<file path="src/rtl/pll_seq_pkg.sv">
// pll_seq_pkg: shared state encoding and sizing helpers for the PLL reset sequencer
package pll_seq_pkg;

    typedef enum logic [1:0] {
        S_PLLRST    = 2'd0,
        S_WAIT_LOCK = 2'd1,
        S_STABLE    = 2'd2,
        S_RUN       = 2'd3
    } state_t;

    function automatic int clog2(input int v);
        int r;
        r = 0;
        while ((64'(1) << r) < 64'(v))
            r++;
        return r;
    endfunction

    function automatic int max3(input int a, input int b, input int c);
        int m;
        m = (a > b) ? a : b;
        return (m > c) ? m : c;
    endfunction

endpackage

</file>
<file path="src/rtl/sync_2ff.sv">
// sync_2ff: two-flop synchroniser for a single asynchronous level, resets to 0
module sync_2ff (
    input  logic clk,
    input  logic rst_n,
    input  logic d,
    output logic q
);

    logic meta;

    always_ff @(posedge clk or negedge rst_n) begin
        if (!rst_n)
            {q, meta} <= 2'b00;
        else
            {q, meta} <= {meta, d};
    end

endmodule

</file>
<file path="src/rtl/pll_reset_sequencer.sv">
// pll_reset_sequencer: pulses PLL reset, waits for stable lock, then releases system reset
module pll_reset_sequencer
    import pll_seq_pkg::*;
#(
    parameter int PLL_RST_CYCLES = 16,
    parameter int LOCK_TIMEOUT   = 65536,
    parameter int STABLE_CYCLES  = 1024,
    parameter int CNT_W          = 8
) (
    input  logic             clk,
    input  logic             rst_n,
    input  logic             pll_locked,
    output logic             pll_rst,
    output logic             sys_rst_n,
    output logic             ready,
    output logic [CNT_W-1:0] loss_count,
    output logic [CNT_W-1:0] retry_count
);

    localparam int CLG = clog2(max3(PLL_RST_CYCLES, LOCK_TIMEOUT, STABLE_CYCLES));
    localparam int CW  = (CLG < 1) ? 1 : CLG;

    state_t        state, state_n;
    logic [CW-1:0] cnt;
    logic          locked_s;
    logic          retry_inc, loss_inc;

    sync_2ff u_lock_sync (
        .clk  (clk),
        .rst_n(rst_n),
        .d    (pll_locked),
        .q    (locked_s)
    );

    always_comb begin
        state_n   = state;
        retry_inc = 1'b0;
        loss_inc  = 1'b0;
        case (state)
            S_PLLRST:
                state_n = (cnt == CW'(PLL_RST_CYCLES - 1)) ? S_WAIT_LOCK : S_PLLRST;
            S_WAIT_LOCK: begin
                retry_inc = !locked_s && (cnt == CW'(LOCK_TIMEOUT - 1));
                state_n   = locked_s ? S_STABLE : (retry_inc ? S_PLLRST : S_WAIT_LOCK);
            end
            S_STABLE:
                state_n = !locked_s ? S_WAIT_LOCK
                        : (cnt == CW'(STABLE_CYCLES - 1)) ? S_RUN : S_STABLE;
            S_RUN: begin
                loss_inc = !locked_s;
                state_n  = loss_inc ? S_WAIT_LOCK : S_RUN;
            end
            default:
                state_n = S_PLLRST;
        endcase
    end

    // Outputs decode state_n so they switch on the same edge as the state.
    always_ff @(posedge clk or negedge rst_n) begin
        if (!rst_n) begin
            state       <= S_PLLRST;
            cnt         <= '0;
            pll_rst     <= 1'b1;
            sys_rst_n   <= 1'b0;
            ready       <= 1'b0;
            loss_count  <= '0;
            retry_count <= '0;
        end else begin
            state       <= state_n;
            cnt         <= (state_n != state) ? '0 : cnt + 1'b1;
            pll_rst     <= (state_n == S_PLLRST);
            sys_rst_n   <= (state_n == S_RUN);
            ready       <= (state_n == S_RUN);
            if (retry_inc && retry_count != '1)
                retry_count <= retry_count + 1'b1;
            if (loss_inc && loss_count != '1)
                loss_count <= loss_count + 1'b1;
        end
    end

endmodule
</file>
<file path="config.mk">
export PLATFORM = ihp-sg13g2
export DESIGN_NAME = pll_reset_sequencer
export DESIGN_NICKNAME = d
export VERILOG_FILES = /design/src/rtl/pll_seq_pkg.sv /design/src/rtl/sync_2ff.sv /design/src/rtl/pll_reset_sequencer.sv
export SDC_FILE = /design/constraint.sdc
export NUM_CORES = 1
export LEC_CHECK = 0
export BUFFER_PORTS_ARGS = -buffer_cell sg13g2_buf_1
export CAP_MARGIN = 25
export CORE_MARGIN = 20
export CORE_UTILIZATION = 55
export DETAILED_ROUTE_END_ITERATION = 12
export GPL_TIMING_DRIVEN = 0
export MAX_ROUTING_LAYER = Metal4
export PLACE_DENSITY = 0.78
export SYNTH_ARGS = -nofsm -noshare
export SYNTH_HDL_FRONTEND = slang
export SYNTH_SLANG_ARGS = --single-unit
</file>
<file path="constraint.sdc">
create_clock -name clk -period 3.4 [get_ports clk]
set_input_delay 0.85 -clock clk [delete_from_list [all_inputs] [get_ports clk]]
set_output_delay 0.85 -clock clk [all_outputs]
set_load 0.01 [all_outputs]
</file>
==> results of run 1 <==
==> critical path: stages, from the launching register on <==
cell,delay (ns)
dfrbpq_1,0.24
and4_1,0.19
buf_8,0.09
and4_1,0.20
nand4_1,0.31
nor3_1,0.21
xor2_1,0.15
==> cells by family (layout without fill, tap and decap cells) <==
logic type      after synthesis  in the layout
buf+inv                      13             53
mux                           1              1
flops                        38             38
simple gates                 88             88
compound gates               18             18
xor+xnor                     22             22
==> cell usage in the layout (no fill, tap or decap), drive strengths merged <==
cell / synthesis / final
buf: 5 / 43
dfrbpq: 38 / 38
nor2: 20 / 20
nand2: 13 / 13
xnor2: 13 / 13
inv: 8 / 10
a21oi: 9 / 9
xor2: 9 / 9
nand3: 8 / 8
nand4: 8 / 8
or4: 7 / 7
and3: 6 / 6
or2: 5 / 5
and4: 5 / 5
and2: 4 / 4
nor2b: 4 / 4
a21o: 4 / 4
o21ai: 4 / 4
nor3: 4 / 4
nor4: 2 / 2
a221oi: 1 / 1
or3: 1 / 1
nand2b: 1 / 1
mux2: 1 / 1
==> power breakdown <==
part,internal (mW),switching (mW)
clock,0.0987,0.0974
combinational,0.0735,0.0753
sequential,0.686,0.0415
total,0.858,0.214
==> state kept, by name (all words and copies together), names as in the netlist <==
| register | cells |
|---|---|
| cnt | 16 |
| loss_count | 8 |
| pll_rst | 1 |
| ready | 1 |
| retry_count | 8 |
| state | 2 |
| u_lock_sync.meta | 1 |
| u_lock_sync.q | 1 |
==> final timing paths <==
kind,from,endpoint,cells after the start
min in group asynchronous,rst_n,loss_count[7],3
min reg2reg,u_lock_sync.meta,u_lock_sync.q,0
max reg2reg,cnt[0],retry_count[2],6
max,cnt[0],retry_count[2],6
min,u_lock_sync.meta,u_lock_sync.q,0
max in group asynchronous,rst_n,state[0],4
==> final cells by class <==
type | count | area (sq um)
Buffer | 5 | 52.6
Multi-Input combinational cell | 129 | 1370
Timing Repair Buffer | 29 | 210
Sequential cell | 38 | 1860
Clock inverter | 2 | 10.9
Inverter | 8 | 43.5
Clock buffer | 9 | 131
Fill cell | 267 | 1870
==> metal layers <==
layer | part of all wire | vias to the layer above | track usage
Metal5 | 0 | - | -
Metal4 | 0.011 | 0 | 0.00205
Metal3 | 0.43 | 18 | 0.0788
Metal2 | 0.56 | 595 | 0.135
Metal1 | - | 736 | -
==> synth_stat cells (all sizes together) <==
| master | count |
|---|---|
| nor2 | 20 |
| nand4 | 8 |
| nand2 | 13 |
| nor4 | 2 |
| buf | 5 |
| or4 | 7 |
| inv | 8 |
| a221oi | 1 |
| xnor2 | 13 |
| nor2b | 4 |
| a21o | 4 |
| and4 | 5 |
| or3 | 1 |
| nor3 | 4 |
| a21oi | 9 |
| dfrbpq | 38 |
| o21ai | 4 |
| mux2 | 1 |
| and3 | 6 |
| xor2 | 9 |
| nand2b | 1 |
| nand3 | 8 |
| or2 | 5 |
| and2 | 4 |
==> metrics, run 1 <==
Post-Layout Cell Count=220; multiplexer share of the synthesized area=0.00546; Pre-antenna DRT Iters=4; IO Port Bufs=21; DRT Metal2 WL=2710 um; Leak=134 nW; Die X=118 um; Slew Viols, Final=0; DR WL Metal3=2090 um; status=finished, final reports clean; Rows=19; Area after DPL=0.00354 sq mm; ANT nets after route=0; leading area contributor after synthesis=dfrbpq_1; Peak Freq=662 MHz; fin nets=223; simple-gate area share of the yosys netlist=0.255; fin crit period=1.51 ns; Clock Skew=0.00444 ns; RePlAce Congestion=0.636; CTS clock-pin slew for the worst setup and hold paths=0.04 ns; Hold Path Class=flop to flop; initial antenna violation count=0; Total GRT Usage=0.0728; reg2reg setup slack=1.89 ns; critical path class=flop to flop; CP max FO=6; WP data required=3.49 ns; Post-DP HPWL=3740 um; fin crit share=0.444; Mapped Cells=180; number of clock sinks=38; register area share after synthesis=0.560; Peak supply drop=4090 uV; largest net degree at the start of global routing=9; synthesized area=0.00333 sq mm; synthesized area per cell=18.5 sq um; CTS Buf Count=9; Worst-Margin Slew=0.374 ns; setup TNS=0 ns; hold_ws=0.198 ns; Area Growth Syn to Fin=10.6%; clock root buffer=buf_4; placed cell count=209; pre-CTS setup slack=1.70 ns; max-fanout violation count=0; # IOs=22; wire per inst=22.1 um; # DRC=0; syn nets=183; Tapcell Cnt=0; antenna fix cells=0; 1st-iter DRT viols=67; Final Core Density=0.663; total chip power=1.07 mW; yosys warns=1; Via-to-Cell Ratio=6.13; Metal4 wire len=55 um; endpoint type of the worst setup path=flop; Max Cap Violations=0; Fin. Hold Viols=0; worst skew pair latency=0.22 ns; DR vias=1,349; Compound-Gate Fraction of Synth Area=0.0551; main combinational cell family by area after synthesis=simple AND/OR/NAND/NOR gates; ratio of cells with drive above 1 in the final layout=0.0455; RSZ-0062 raised after global routing=false; Setup crit start kind=flop; final number of setup-violating endpoints=0; power per cell area=292 mW/mm^2; postcts setup bufs=0; post-CTS resize count=0; XOR/XNOR share of the synthesized area=0.0960; Post-CTS Hold Buffers=0; first-pass GRT wire length=8330 um; synth top area cells=dfrbpq_1 56%, xnor2_1 5.7%, nor2_1 4.4%; initial core utilization=0.599; CTS tree=built; H-Tree Depth=3; Die Area=0.0139 sq mm; Die H=118 um; setup ws final=1.89 ns; drt total wl=4860 um; CP arrival=1.60 ns; GRT Residual Overflow=0; Core Area=0.00555 sq mm; count of cell types in the netlist=25; CTS max path bufs=2; Slew headroom=0.851; final instance area=0.00368 sq mm; post-synthesis register bit count=38; Synth top area share=0.560; vias in the first global route=1,450
Power figures use the tool's default switching activity.
==> run 2: changes to the inputs <==
--- a/config.mk
+++ b/config.mk
@@ -8,11 +8,11 @@
 export BUFFER_PORTS_ARGS = -buffer_cell sg13g2_buf_1
 export CAP_MARGIN = 25
 export CORE_MARGIN = 20
-export CORE_UTILIZATION = 55
+export CORE_UTILIZATION = 52
 export DETAILED_ROUTE_END_ITERATION = 12
 export GPL_TIMING_DRIVEN = 0
 export MAX_ROUTING_LAYER = Metal4
-export PLACE_DENSITY = 0.78
+export PLACE_DENSITY = 0.77
 export SYNTH_ARGS = -nofsm -noshare
 export SYNTH_HDL_FRONTEND = slang
 export SYNTH_SLANG_ARGS = --single-unit
==> constraint.sdc (replaced) <==
create_clock -name clk -period 1.3 [get_ports clk]
set_input_delay 0.325 -clock clk [delete_from_list [all_inputs] [get_ports clk]]
set_output_delay 0.325 -clock clk [all_outputs]
set_load 0.01 [all_outputs]
==> run 2 against run 1 <==
Die area up 3.8%. Sequential share of layout area is 0.79 points lower. Register-to-register slack worse by 1.8 ns. Wire length up 5.3%. Core utilization fell by 3.9 points. Combinational power increased to 2.8 times the previous value. Clock-buffer cell count unchanged. Clock skew hardly changed. Largest cell class unchanged.
==> metrics, run 2 (same netlist as run 1, synthesis figures left out) <==
WP data required=1.40 ns (-2.09 ns); Die Area=0.0144 sq mm (+3.8%); CP startpoint=cnt[10]; fin crit share=0.967 (+0.523); Via-to-Cell Ratio=6.16 (+0.43%); Fill cells=298 (+12%); clock power share=0.177 (-0.006); NetSw=0.555 mW (+160%); Area Growth Syn to Fin=12.9%; Core Area=0.00602 sq mm (+8.5%); Tapcell Cnt=0 (unchanged); Rows=20 (+1); endpoint type of the worst setup path=flop; Peak Freq=795 MHz (+20%); Leak=161 nW (+20%); max reg flops=16 (unchanged); fin nets=224 (+0.45%); Setup crit start kind=flop; Largest regs=cnt (16), loss_count (8), retry_count (8); # DRC=0 (unchanged); combinational power share=0.148 (+0.009); largest net degree at the start of global routing=9 (unchanged); most frequent cells in the layout=33 x dfrbpq_1, 29 x buf_1, 20 x nor2_1; Post-CTS Hold Buffers=0 (unchanged); setup ws final=0.0428 ns (-1.85 ns); initial antenna violation count=0 (unchanged); ratio of cells with drive above 1 in the final layout=0.122 (+0.0767); # IOs=22 (unchanged); commonest non-fill, non-tap cell in the layout=dfrbpq_1; status=finished, final reports clean; critical path class=flop to flop; Die H=120 um (+1.9%); sequential power share=0.676 (-0.002); Post-DP HPWL=3910 um (+4.5%); fin crit period=1.26 ns (-0.253 ns); ANT nets after route=0 (unchanged); final number of setup-violating endpoints=0 (unchanged); power per cell area=756 mW/mm^2 (+160%); Max Cap Violations=0 (unchanged); H-Tree Depth=3 (unchanged); GRT Residual Overflow=0 (unchanged); max-fanout violation count=0 (unchanged); Pre-antenna DRT Iters=4 (unchanged); min-delay src=pll_locked; number of clock sinks=38 (unchanged); worst skew pair latency=0.22 ns (about the same); Peak supply drop=5080 uV (+24%); Total GRT Usage=0.0727 (about the same); wire per inst=23.2 um (+4.8%); CP max FO=8 (+2); 1st-iter DRT viols=79 (+18%); Slew headroom=0.881 (+0.0305); CTS max path bufs=2 (unchanged); Fin. Hold Viols=0 (unchanged); RePlAce Congestion=0.567 (-11%); pre-CTS setup slack=-0.149 ns (-1.85 ns); clock root buffer=buf_4; CTS clock-pin slew for the worst setup and hold paths=0.04 ns (about the same); Worst-Margin Slew=0.298 ns (-0.0764 ns); IO Port Bufs=21 (unchanged); vias in the first global route=1,361 (-6.1%); Switching Share=0.196 (-0.00424); Slew Viols, Final=0 (unchanged); DR vias=1,361 (+0.89%); drt total wl=5120 um (+5.3%); CP arrival=1.35 ns (-0.25 ns); initial core utilization=0.552 (-0.0471); CTS tree=built; Largest Register=cnt; worst r2r src=cnt[10]; first-pass GRT wire length=8180 um (-1.8%); Internal=2.28 mW (+170%); Die X=120 um (+1.9%); antenna fix cells=0 (unchanged); total chip power=2.84 mW (+160%); Clock Skew=0.00446 ns (+0.0000214 ns); CTS Buf Count=9 (unchanged); Hold Path Class=input pin to flop
run 2: critical path, cell delays in order, from the launching register on:
cell and delay (ns):
dfrbpq_2 0.22, or4_1 0.25, or4_1 0.23, o21ai_1 0.15, buf_2 0.13, buf_4 0.11, a21oi_1 0.04
run 2: cell type report:
type                    count  area [sq um]  area share
clock inverters             2          10.9     0.00290
repair buffers             31           241      0.0643
clock buffers               9           131      0.0348
inverters                   8          43.5      0.0116
multi-input cells         129          1410       0.375
flip-flops and latches     38          1870       0.498
plain buffers               4          49.0      0.0130
run 2: metrics by stage:
| step | std cells | instance area, sq um | TNS, ns | hold slack [ns] | utilization |
|---|---|---|---|---|---|
| 6_report | 221 | 3750 | 0 | 0.185 | 0.623 |
| 5_1_grt | 221 | 3750 | -0.116 | 0.159 | 0.623 |
| 4_1_cts | 220 | 3710 | 0 | 0.177 | 0.616 |
| 3_5_place_dp | 208 | 3530 | -1.68 | 0.184 | 0.586 |
| 3_3_place_gp | 201 | 3480 | -5.30 | 0.186 | 0.577 |
| 2_1_floorplan | 180 | 3330 | 0 | 0.184 | - |
run 2: path summary, 6_finish.rpt:
check                                   end  slack (ns)  cells after the start
min in group asynchronous     loss_count[4]        0.45                      2
setup reg to reg                    cnt[14]        0.04                      6
max in group asynchronous           cnt[12]        0.31                      4
hold reg to reg               u_lock_sync.q        0.20                      0
setup / recovery                    cnt[14]        0.04                      6
hold / removal             u_lock_sync.meta        0.18                      1
run 2: power by group through the flow:
stage / logic, mW / clock network, mW / registers [mW]
2_1_floorplan: 0.284 / 0 / 1.90
3_3_place_gp: 0.364 / 0 / 1.92
3_5_place_dp: 0.389 / 0 / 1.92
4_1_cts: 0.411 / 0.519 / 1.91
5_1_grt: 0.467 / 0.568 / 1.93
6_report: 0.419 / 0.501 / 1.92
run 2: timing repair:
item / CTS / global route
pin swaps: 2 / 4
setup buffers: 2 / 1
endpoints found under the setup margin: 20 / 19
gates cloned: 0 / 0
gates resized for setup: 7 / 10
run 2: layer usage:
layer | share of wire | global-route usage | wire length [um] | up-vias
Metal4 | 0.018 | 0 | 94 | 0
Metal1 | - | - | - | 735
Metal3 | 0.40 | 0.0749 | 2050 | 22
Metal2 | 0.58 | 0.143 | 2980 | 604
Metal5 | 0 | - | 0 | -
==> run 3: changes to the inputs <==
--- a/config.mk
+++ b/config.mk
@@ -7,12 +7,14 @@
 export LEC_CHECK = 0
 export BUFFER_PORTS_ARGS = -buffer_cell sg13g2_buf_1
 export CAP_MARGIN = 25
+export CELL_PAD_IN_SITES_DETAIL_PLACEMENT = 1
+export CELL_PAD_IN_SITES_GLOBAL_PLACEMENT = 1
 export CORE_MARGIN = 20
-export CORE_UTILIZATION = 52
+export CORE_UTILIZATION = 50
 export DETAILED_ROUTE_END_ITERATION = 12
 export GPL_TIMING_DRIVEN = 0
 export MAX_ROUTING_LAYER = Metal4
-export PLACE_DENSITY = 0.77
+export PLACE_DENSITY_LB_ADDON = 0.1
 export SYNTH_ARGS = -nofsm -noshare
 export SYNTH_HDL_FRONTEND = slang
 export SYNTH_SLANG_ARGS = --single-unit
==> constraint.sdc (replaced) <==
create_clock -name clk -period 1.5 [get_ports clk]
set_input_delay 0.375 -clock clk [delete_from_list [all_inputs] [get_ports clk]]
set_output_delay 0.375 -clock clk [all_outputs]
set_load 0.01 [all_outputs]
==> run 3 against run 2 <==
Clock skew is 0.0014 ns lower. Wire length is 7.4% higher. Sequential power decreased by 14%. Register-to-register slack improved by 0.09 ns. Largest power group unchanged. Critical endpoint is now retry_count[6]. Via count up 0.88%. Critical path depth increased by 1.
==> metrics, run 3 (same netlist as run 1, synthesis figures left out) <==
Area Growth Syn to Fin=11.5%; total chip power=2.45 mW (-14%); H-Tree Depth=3 (unchanged); antenna fix cells=0 (unchanged); commonest non-fill, non-tap cell in the layout=dfrbpq_1; Switching Share=0.202 (+0.00600); Largest regs=cnt (16), loss_count (8), retry_count (8); Largest Register=cnt; Fin. Hold Viols=0 (unchanged); status=finished, final reports clean; drt total wl=5500 um (+7.4%); fin crit period=1.37 ns (+0.115 ns); ratio of cells with drive above 1 in the final layout=0.0538 (-0.0684); max reg flops=16 (unchanged); NetSw=0.493 mW (-11%); Fill cells=407 (+37%); Die X=122 um (+1.3%); clock root buffer=buf_4; Core Area=0.00613 sq mm (+1.8%); Setup crit start kind=flop; Slew headroom=0.872 (-0.00964); Max Cap Violations=0 (unchanged); Rows=20 (unchanged); Worst-Margin Slew=0.322 ns (+0.0242 ns); fin nets=226 (+0.89%); setup TNS=0 ns (unchanged); 1st-iter DRT viols=73 (-7.6%); Peak Freq=729 MHz (-8.4%); CTS max path bufs=2 (unchanged); final number of setup-violating endpoints=0 (unchanged); largest net degree at the start of global routing=9 (unchanged); worst skew pair latency=0.21 ns (about the same); GRT Residual Overflow=0 (unchanged); Total GRT Usage=0.0760 (+0.00330); IO Port Bufs=21 (unchanged); vias in the first global route=1,468 (+7.9%); Slew Viols, Final=0 (unchanged); RSZ-0062 raised after global routing=false; max-fanout violation count=0 (unchanged); endpoint type of the worst setup path=flop; fin crit share=0.915 (-0.0525); RePlAce Congestion=0.616 (+8.7%); power per cell area=660 mW/mm^2 (-13%); initial antenna violation count=0 (unchanged); sequential power share=0.675 (about the same); number of clock sinks=38 (unchanged); wire per inst=24.7 um (+6.4%); Pre-antenna DRT Iters=4 (unchanged); Die Area=0.0148 sq mm (+2.7%); Post-CTS Hold Buffers=0 (unchanged); combinational power share=0.147 (about the same); CP arrival=1.47 ns (+0.12 ns); Via-to-Cell Ratio=6.16 (about the same); ANT nets after route=0 (unchanged); clock power share=0.178 (about the same); reg2reg setup slack=0.13 ns (+0.09 ns); # DRC=0 (unchanged); initial core utilization=0.542 (-0.00980); # IOs=22 (unchanged); Peak supply drop=7660 uV (+51%); CP peak stage delay=0.24 ns (about the same); Tapcell Cnt=0 (unchanged); CTS clock-pin slew for the worst setup and hold paths=0.04 ns (about the same); Hold Path Class=flop to flop; critical path, cell by cell=and4_1, buf_8, and3_1, buf_1, nand3_1, nor3_1, mux2_1; Internal=1.95 mW (-14%); CTS tree=built; crit path max-delay cell type=dfrbpq_1; Leak=142 nW (-12%); WP data required=1.60 ns (+0.20 ns); CTS Buf Count=9 (unchanged); critical path class=flop to flop; DR vias=1,373 (+0.88%); Post-DP HPWL=4170 um (+6.7%); Die H=122 um (+1.3%); first-pass GRT wire length=8890 um (+8.7%); CP max FO=8 (unchanged); Clock Skew=0.00305 ns (-0.00140 ns); most frequent cells in the layout=38 x dfrbpq_1, 34 x buf_1, 20 x nor2_1
## run 3: cell count changes in the layout (fill, tap and decap cells not counted), sizes merged
cell / delta
buf: +2
## run 3: cell type report
class / count / area, sq um / share of cell area
Multi-Input combinational cell: 129 / 1370 / 0.369
Buffer: 5 / 52.6 / 0.0142
Clock inverter: 2 / 10.9 / 0.00294
Clock buffer: 9 / 131 / 0.0352
Inverter: 8 / 43.5 / 0.0117
Timing Repair Buffer: 32 / 241 / 0.0651
Sequential cell: 38 / 1860 / 0.502
## run 3: power groups by stage
stage / Combinational, mW / Sequential, mW / Clock, mW
final: 0.361 / 1.65 / 0.436
after global routing: 0.404 / 1.67 / 0.495
after CTS: 0.350 / 1.65 / 0.454
after detailed placement: 0.346 / 1.67 / 0
after global placement: 0.319 / 1.66 / 0
after floorplan: 0.246 / 1.65 / 0
## run 3: layer usage
layer,share of wire,track usage,routed length [um]
Metal2,0.55,0.141,3030
Metal3,0.43,0.0832,2360
Metal4,0.020,0.00196,108
Metal5,0,-,0
## run 3: worst paths after layout
kind,start,to,cells after the start
max,cnt[0],retry_count[6],7
min,u_lock_sync.meta,u_lock_sync.q,0
max reg2reg,cnt[0],retry_count[6],7
min reg2reg,u_lock_sync.meta,u_lock_sync.q,0
max in group asynchronous,rst_n,retry_count[4],3
min in group asynchronous,rst_n,retry_count[6],1
## run 3: repair_timing
action                                  4_1_cts  5_1_grt
gates resized for setup                       0        1
endpoints found under the hold margin         0        0
endpoints found under the setup margin        0       13
setup buffers                                 0        4
## run 3: worst max-delay path, delay by kind of cell, from the launching register on
family	cells	cell delay, ns
DFF	1	0.24
muxes	1	0.20
and+or+nand+nor	4	0.56
buffers and inverters	2	0.25
## run 3: stage by stage
step	hold slack, ns	instance area (sq um)	setup slack, ns	std cells	util
floorplan	0.184	3330	0.223	180	-
global placement	0.185	3480	0.0162	201	0.567
detailed placement	0.192	3530	0.0284	208	0.575
CTS	0.201	3670	0.000265	219	0.599
global route	0.202	3710	0.00237	223	0.605
finish	0.201	3710	0.128	223	0.605
